`src/rtl/parity_check.sv`:
```
// Receive-side parity checker: registers each valid word through with one cycle
// of latency, flags per-byte parity mismatches and keeps error statistics.
module parity_check #(
  parameter int ODD        = 0,
  parameter int CNT_W      = 16,
  parameter int IRQ_THRESH = 1
) (
  input  logic             clk,
  input  logic             rst_n,
  input  logic [31:0]      din,
  input  logic [3:0]       parity_in,
  input  logic             din_valid,
  input  logic             clr,
  output logic [31:0]      dout,
  output logic             dout_valid,
  output logic [3:0]       byte_err,
  output logic             word_err,
  output logic             err_sticky,
  output logic [CNT_W-1:0] err_count,
  output logic [31:0]      first_err_data,
  output logic [3:0]       first_err_byte,
  output logic             err_irq
);

  localparam bit               ODD_BIT   = (ODD != 0);
  localparam logic [CNT_W-1:0] CNT_MAX   = '1;
  localparam logic [CNT_W-1:0] IRQ_LEVEL = CNT_W'(IRQ_THRESH);

  logic [3:0]       mism;
  logic [CNT_W-1:0] cnt_base, cnt_next;
  logic             sticky_base, sticky_next;
  logic [31:0]      fd_base, fd_next;
  logic [3:0]       fb_base, fb_next;

  // NOTE: every always_comb output gets a default first so no path can infer a latch.
  always_comb begin
    mism = '0;
    for (int i = 0; i < 4; i++) begin
      mism[i] = din_valid & ((^din[8*i +: 8] ^ ODD_BIT) != parity_in[i]);
    end
  end

  // A clear acts before this cycle's word, so a colliding error is the new first error.
  always_comb begin
    cnt_base    = clr ? '0    : err_count;
    sticky_base = clr ? 1'b0  : err_sticky;
    fd_base     = clr ? '0    : first_err_data;
    fb_base     = clr ? '0    : first_err_byte;
    cnt_next    = cnt_base;
    sticky_next = sticky_base;
    fd_next     = fd_base;
    fb_next     = fb_base;
    if (|mism) begin
      sticky_next = 1'b1;
      if (!sticky_base) begin
        fd_next = din;
        fb_next = mism;
      end
      if (cnt_base != CNT_MAX) begin
        cnt_next = cnt_base + CNT_W'(1);
      end
    end
  end

  // NOTE: sequential state uses non-blocking assignments so all flops update together.
  // NOTE: dout is a plain register, not a memory, so it is reset along with everything else.
  always_ff @(posedge clk) begin
    if (!rst_n) begin
      dout           <= '0;
      dout_valid     <= 1'b0;
      byte_err       <= '0;
      err_count      <= '0;
      err_sticky     <= 1'b0;
      first_err_data <= '0;
      first_err_byte <= '0;
    end else begin
      if (din_valid) begin
        dout       <= din;
        dout_valid <= 1'b1;
        byte_err   <= mism;
      end else begin
        dout_valid <= 1'b0;
        byte_err   <= '0;
      end
      err_count      <= cnt_next;
      err_sticky     <= sticky_next;
      first_err_data <= fd_next;
      first_err_byte <= fb_next;
    end
  end

  assign word_err = |byte_err;
  assign err_irq  = err_sticky && (err_count >= IRQ_LEVEL);

endmodule

```
`config.mk`:
```
export PLATFORM = ihp-sg13g2
export DESIGN_NAME = parity_check
export DESIGN_NICKNAME = d
export VERILOG_FILES = /design/src/rtl/parity_check.sv
export SDC_FILE = /design/constraint.sdc
export NUM_CORES = 1
export LEC_CHECK = 0
export BUFFER_PORTS_ARGS = -buffer_cell sg13g2_buf_2
export CORE_MARGIN = 35
export CORE_UTILIZATION = 58
export DETAILED_ROUTE_END_ITERATION = 6
export HOLD_SLACK_MARGIN = 0.12
export PLACE_DENSITY = 0.95
export SLEW_MARGIN = 20
export SYNTH_ARGS = -nofsm -noshare
export SYNTH_HDL_FRONTEND = slang
export SYNTH_SLANG_ARGS = --single-unit
```
`constraint.sdc`:
```
create_clock -name clk -period 2.65 [get_ports clk]
set_clock_uncertainty 0.2 [all_clocks]
set_input_delay 0.53 -clock clk [delete_from_list [all_inputs] [get_ports clk]]
set_output_delay 0.53 -clock clk [all_outputs]
set_load 0.05 [all_outputs]
```
==> reports/metrics.csv, run 1 <==
stage;metric;value;unit
outcome;status;finished with violations;
outcome;failing checks;max-fanout violations;
clocking;Post-CTS Repair Setup Buffers;0;
synthesis;Compound-Gate Fraction of Synth Area;10.22;%
power;total leakage power;228.2;nW
global_route;largest net degree at the start of global routing;17;
critical_path;CP Max Fanout;8;
placed_design;DP Area;0.009961;mm2
synthesis;sequential fraction of the synthesis area;53.28;%
synthesis;largest family of logic cells by synthesized area;simple AND/OR/NAND/NOR gates;
layout;# diodes;0;
synthesis;xor/xnor share of the synthesized area;6.314;%
synthesis;Synth cell types;32;
min_path;hold wc startpoint;first_err_data[29];
synthesis;Synth warnings;1;
die;Tapcells;0;
die;initial core utilization;61.30;%
drt;vias per cell;5.947;
clocking;post-cts repair resize count;0;
global_route;initial antenna violation count;0;
global_route;gr usage total;8.495;%
timing;Hold Vio Cnt, Final;0;
drt;drt pass-1 iters;4;
timing;Tightest Pin Transition;0.4414;ns
layout;Layout area overhead;33.98;%
timing;Setup WS post-layout;0.2831;ns
timing;fin crit period;2.367;ns
synthesis;Syn Inst Count;489;
critical_path;Critical Path Sink Type;flip-flop;
critical_path;Worst EP arrival;2.36;ns
drt;Metal4 WL post-DR;1.633;mm
die;Die Height;189.5;um
synthesis;syn_area_per_cell;16.92;um2
power;VDD IR max;8.399;mV
timing;fmax;0.4225;GHz
drt;DRC errors left;0;
layout;commonest non-fill, non-tap cell in the layout;buf_2;
drt;WL/cell;29.53;um
placed_design;Post-DP HPWL;17.42;mm
global_route;first-pass GRT wire length;34.26;mm
global_route;GR Metal4 Demand/Resource;0.3827;%
timing;RSZ-0062 raised after global routing;false;
timing;endpoints failing setup;0;
critical_path;critical-path cell list;buf_2, xnor2_1, xnor2_1, xnor2_1, xor2_1, nor4_2, nor3_2, buf_1, buf_1, o21ai_1;
layout;post-route cell area;0.01109;mm2
timing;Final period util;89.32;%
drt;final wirelength;22.95;mm
layout;final design utilization;82.14;%
synthesis;FF+latch count, synth;90;
layout;highest-count cells in the layout ignoring fill and taps;buf_2 (133), nand2_1 (110), dfrbpq_1 (90), tiehi (90);
die;Core Region;0.01350;mm2
drt;via count;4621;
critical_path;Reg2Reg Depth;7;
critical_path;CP max stage delay;0.35;ns
critical_path;most frequent CP cell;xnor2_1;
layout;final net count;813;
die;Die Span X;189.5;um
power;Cell Pwr Density;308.5;mW/mm2
synthesis;simple-gate portion of the synthesized area;22.71;%
placed_design;port bufs;131;
critical_path;critical path's slowest cell;nor4_2;
global_route;Remaining Overflow, GRT;0;
global_route;number of global-route vias before repair;4540;
clocking;H-tree levels;4;
clocking;worst-skew pair later-pin latency;0.34;ns
critical_path;Worst Path Class, Setup;in -> reg;
layout;Multi-input gate area;0.003357;mm2
synthesis;Cell Area, Synth;0.008275;mm2
die;io pins;132;
placed_design;pre-CTS WS;0.2065;ns
flow_run;MaxCap Viol Count;0;
critical_path;Worst R2R Setup Slack;0.86;ns
critical_path;CP startpoint;din[5];
critical_path;r2r startpoint;err_count[5];
drt;number of antenna-violating nets in the routed design;0;
synthesis;mux contribution to synthesized area;1.316;%
timing;Slew Limit Fails;0;
critical_path;Required @ worst endpoint;2.64;ns
global_route;GR peak layer;Metal2;
clocking;Root Buffer;buf_4;
layout;share of cells above drive strength 1;19.95;%
global_route;Metal3 GRT Util;12.37;%
timing;Setup TNS Final;0;ns
clocking;CTS max path bufs;2;
min_path;Hold Crit Class;reg -> reg;
critical_path;startpoint types;input port;
clocking;clk sinks;90;
timing;Slew HR;82.40;%
drt;DR iter-0 viols;273;
clocking;clk slew on worst S/H paths;0.04;ns
clocking;CTS buffer count;17;
synthesis;Main synth FF type;dfrbpq_1;
clocking;CTS tree;done;
die;die area;0.03589;mm2
placed_design;Placer Congestion;0.5685;
layout;flip-flop and latch area;0.004409;mm2
critical_path;worst setup path endpoint;first_err_byte[1];
critical_path;worst flop-to-flop path endpoint;err_count[7];
global_route;global routing Metal2 resource utilization;22.28;%
drt;wl on Metal2;11.71;mm
drt;WL Metal3;9.574;mm
die;Row Count;30;
layout;Fill cells;529;
timing;max-fanout violation count;1;
timing;WHS;0.1080;ns
-- layer usage --
metal | share of wire (%) | vias up
Metal5 | 0.12 | -
Metal3 | 42 | 266
Metal2 | 51 | 2133
Metal4 | 7.1 | 4
Metal1 | - | 2218
-- Yosys cell counts, types with 7 or more instances --
master / count / area, um2
nand4_1: 14 / 152.4
nor2_1: 10 / 72.58
xnor2_1: 28 / 406.4
buf_1: 26 / 188.7
o21ai_1: 39 / 353.8
nand2_1: 110 / 798.3
buf_2: 8 / 72.58
and2_1: 11 / 99.79
dfrbpq_1: 90 / 4409
a21oi_1: 43 / 390.1
nand3_1: 42 / 381.0
inv_1: 7 / 38.10
xor2_1: 8 / 116.1
-- stage by stage --
step	power, mW	std cells
after floorplan	2.399	578
after global placement	2.534	711
after detailed placement	2.556	711
after CTS	3.410	777
after global routing	3.524	777
final	3.420	777
-- state kept, by name, summed over array words and instances (netlist names) --
name	flops
first_err_data	32
err_sticky	1
dout	32
err_count	16
first_err_byte	4
byte_err	4
dout_valid	1
-- area by class of cell --
cell class / count / share of cell area [%]
Clock inverter: 6 / 0.2946
Clock buffer: 17 / 3.535
Tie cell: 90 / 5.891
Sequential cell: 90 / 39.76
Inverter: 7 / 0.3436
Multi-Input combinational cell: 350 / 30.27
Timing Repair Buffer: 217 / 19.90
-- worst min-delay path by stage --
stage / to / cells after the start
after CTS: first_err_data[23] / 2
after detailed placement: first_err_data[24] / 2
after global routing: first_err_data[15] / 2
final: first_err_data[29] / 2
after floorplan: first_err_data[19] / 2
after global placement: first_err_data[17] / 2
-- cells by family (layout without fill, tap and decap cells) --
| family | after synthesis | in the layout |
|---|---|---|
| and+or+nand+nor | 218 | 218 |
| AOI/OAI and AO/OA | 90 | 90 |
| DFF | 90 | 90 |
| buffers and inverters | 48 | 247 |
| xor gates and xnor gates | 36 | 36 |
| muxes | 6 | 6 |
| other | 1 | 90 |
-- worst max-delay path, delay by kind of cell --
| kind | cells | cell delay [ns] |
|---|---|---|
| buffers and inverters | 3 | 0.40 |
| xor gates and xnor gates | 4 | 0.75 |
| and+or+nand+nor | 2 | 0.50 |
| AOI/OAI and AO/OA | 1 | 0.16 |
-- report_power, final --
| part | switching [mW] | internal [mW] | total (mW) |
|---|---|---|---|
| sequential | 0.0307 | 1.95 | 1.98 |
| clock | 0.346 | 0.462 | 0.808 |
| combinational | 0.429 | 0.205 | 0.634 |
-- timing repair --
action,4_1_cts,5_1_grt
endpoints found under the setup margin,0,0
hold buffers,43,0
endpoints found under the hold margin,43,0
Power figures use the tool's default switching activity.
==> run 2, diff against run 1 <==
ABC_AREA = 1   (was not set)
==> run 2 against run 1 <==
Effect of this change: the flow still finishes with violations (max-fanout violations); first-iteration DRC count decreased by 17%; via count decreased by 3.2%; global-route usage decreased by 0.59 points; clock-buffer cell count unchanged; power increased by 0.60%; final area decreased by 3.5%; synthesized cell count increased by 10%; combinational power about the same; sequential power about the same; setup slack improved by 0.32 ns; synthesized area decreased by 0.26%; critical path type unchanged; largest power group unchanged.
==> reports/metrics.csv, run 2 <==
stage;metric;value;unit;change
timing;RSZ-0062 raised after global routing;false;;
die;Die Span X;189.3;um;about the same
placed_design;DP Area;0.01013;mm2;+1.7%
layout;Multi-input gate area;0.003182;mm2;-5.2%
synthesis;FF+latch count, synth;90;;unchanged
placed_design;Post-DP HPWL;17.46;mm;+0.21%
timing;Slew Limit Fails;0;;unchanged
layout;post-route cell area;0.01070;mm2;-3.5%
synthesis;most common cell in the synthesized netlist;dfrbpq_1;;
clocking;worst-skew pair later-pin latency;0.33;ns;about the same
synthesis;Synth top area share;53.42;%;+0.14 points
drt;final wirelength;21.62;mm;-5.8%
global_route;number of global-route vias before repair;4484;;-1.2%
layout;final design utilization;79.27;%;-2.9 points
timing;fmax;0.4886;GHz;+16%
layout;commonest non-fill, non-tap cell in the layout;buf_2;;
synthesis;area leader, netlist;dfrbpq_1;;
flow_run;MaxCap Viol Count;0;;unchanged
critical_path;Required @ worst endpoint;2.65;ns;about the same
layout;Layout area overhead;29.65;%;
drt;drt pass-1 iters;5;;+1
global_route;first-pass GRT wire length;32.38;mm;-5.5%
timing;WHS;0.1205;ns;+0.01246 ns
timing;Setup TNS Final;0;ns;unchanged
synthesis;synth cell count leaders;dfrbpq_1 (90), a21oi_1 (83), nand2_1 (83);;
drt;wl on Metal2;11.53;mm;-1.6%
power;Design Power;3.441;mW;+0.60%
clocking;CTS max path bufs;2;;unchanged
drt;vias per cell;5.580;;-6.2%
global_route;Remaining Overflow, GRT;0;;unchanged
critical_path;Worst R2R Setup Slack;0.75;ns;-0.11 ns
power;total leakage power;245.7;nW;+7.6%
timing;fin crit period;2.047;ns;-0.3202 ns
min_path;Hold Crit Class;reg -> reg;;
clocking;CTS tree;done;;
critical_path;Critical Path Sink Type;flip-flop;;
critical_path;Worst Path Class, Setup;in -> reg;;
min_path;Hold EP;first_err_data[27];;
drt;WL Metal3;8.901;mm;-7.0%
min_path;hold wc startpoint;first_err_data[27];;
power;VDD IR max;5.056;mV;-40%
timing;Hold Vio Cnt, Final;0;;unchanged
timing;endpoints failing setup;0;;unchanged
drt;Metal4 WL post-DR;1.193;mm;-27%
synthesis;Cell Area, Synth;0.008254;mm2;-0.26%
critical_path;r2r startpoint;err_count[10];;
clocking;Root Buffer;buf_4;;
synthesis;Area contributors post-synth;dfrbpq_1 (53%), a21oi_1 (9.1%), nand2_1 (7.3%);;
placed_design;pre-CTS WS;0.3257;ns;+0.1192 ns
synthesis;Main synth FF type;dfrbpq_1;;
critical_path;Worst EP arrival;2.05;ns;-0.31 ns
synthesis;Syn Inst Count;539;;+10%
placed_design;dpl cells;770;;+8.3%
synthesis;Synth cell types;29;;-9.4%
power;Cell Pwr Density;321.5;mW/mm2;+4.2%
synthesis;sequential fraction of the synthesis area;53.42;%;+0.14 points
critical_path;worst flop-to-flop path endpoint;err_count[7];;
critical_path;CP Max Fanout;8;;unchanged
outcome;status;finished with violations;;
die;Die Height;189.3;um;about the same
timing;Setup WS post-layout;0.6033;ns;+0.3202 ns
placed_design;Placer Congestion;0.5595;;-1.6%
critical_path;startpoint types;input port;;
layout;final net count;838;;+3.1%
timing;Final period util;77.23;%;-12 points
layout;# diodes;0;;unchanged
clocking;clk sinks;90;;unchanged
die;die area;0.03583;mm2;-0.17%
global_route;largest net degree at the start of global routing;17;;unchanged
drt;WL/cell;26.96;um;-8.7%
die;Row Count;30;;unchanged
layout;Top Registers;dout: 32 flops, first_err_data: 32 flops, err_count: 16 flops;;
layout;share of cells above drive strength 1;21.70;%;+1.7 points
placed_design;port bufs;131;;unchanged
min_path;Min-Delay Path Depth;2;;unchanged
outcome;failing checks;max-fanout violations;;
layout;Fill cells;556;;+5.1%
clocking;CTS buffer count;17;;unchanged
die;Tapcells;0;;unchanged
synthesis;syn_area_per_cell;15.31;um2;-9.5%
layout;non-filler cells, final;802;;+3.2%
die;io pins;132;;unchanged
clocking;clk slew on worst S/H paths;0.03;ns;about the same
clocking;H-tree levels;4;;unchanged
global_route;gr usage total;7.904;%;-0.59 points
layout;flip-flop and latch area;0.004409;mm2;unchanged
synthesis;Synth warnings;1;;unchanged
die;Core Region;0.01350;mm2;unchanged
timing;max-fanout violation count;1;;unchanged
drt;number of antenna-violating nets in the routed design;0;;unchanged
global_route;initial antenna violation count;0;;unchanged
critical_path;Reg2Reg Depth;9;;+2
timing;Tightest Pin Transition;0.3175;ns;-0.1239 ns
timing;Slew HR;87.34;%;+4.9 points
drt;via count;4475;;-3.2%
drt;DR iter-0 viols;226;;-17%
drt;DRC errors left;0;;unchanged
die;initial core utilization;61.14;%;-0.16 points
layout;highest-count cells in the layout ignoring fill and taps;buf_2 (132), dfrbpq_1 (90), tiehi (90);;
run 2: cell count changes after synthesis, moves of 7 or more:
| cell | before | now |
|---|---|---|
| xnor2_1 | 28 | 20 |
| inv_1 | 7 | 61 |
| and2_1 | 11 | 3 |
| nand3_1 | 42 | 49 |
| inv_2 | 0 | 7 |
| a21oi_1 | 43 | 83 |
| nand2_1 | 110 | 83 |
| nor2_1 | 10 | 22 |
run 2: cell type report:
type,instances,area share (%)
Sequential cell,90,41.20
Inverter,68,3.577
Clock inverter,6,0.3052
Timing Repair Buffer,183,15.41
Tie cell,90,6.104
Clock buffer,17,3.662
Multi-Input combinational cell,348,29.74
run 2: where the power goes:
| part | switching (mW) | total (mW) | internal (mW) |
|---|---|---|---|
| Clock | 0.341 | 0.802 | 0.462 |
| Combinational | 0.446 | 0.633 | 0.187 |
| Sequential | 0.0380 | 2.01 | 1.97 |
run 2: routing by layer:
metal   track usage (%)  vias to the layer above  part of all wire, %
Metal1                -                     2259                    -
Metal2            20.07                     2031                   53
Metal3            11.80                      185                   41
Metal4           0.6578                        0                  5.5
Metal5                0                        -                    0
run 2: cell families (layout without fill, tap and decap cells):
logic type      count (synthesis)  after routing  synth area share, %
other cells                     1             90              0.08793
flops                          90             90                53.42
compound gates                122            122                13.52
simple gates                  203            203                20.99
xor+xnor                       23             23                4.045
buf+inv                       100            274                7.936
run 2: timing repair:
item / 4_1_cts / 5_1_grt
gates resized for setup: 0 / 0
hold buffers: 9 / 0
endpoints found under the hold margin: 9 / 0
setup buffers: 0 / 0
setup endpoints to repair: 0 / 0
run 2: how the worst max path moves through the flow:
stage | from | to | slack (ns)
floorplan | din[16] | err_count[15] | 0.64
global placement | din[16] | first_err_data[28] | 0.43
detailed placement | din[16] | first_err_data[22] | 0.33
CTS | clr | err_count[7] | 0.66
global route | clr | err_count[7] | 0.44
finish | clr | err_count[7] | 0.60
run 2: critical path, stage by stage:
cell and delay, ns:
buf_2 0.10, inv_1 0.08, buf_1 0.16, nand2_1 0.16, nor2_1 0.12, nand2_1 0.12, nor4_1 0.28, nand2_1 0.21
buf_1 0.18, a21oi_1 0.11
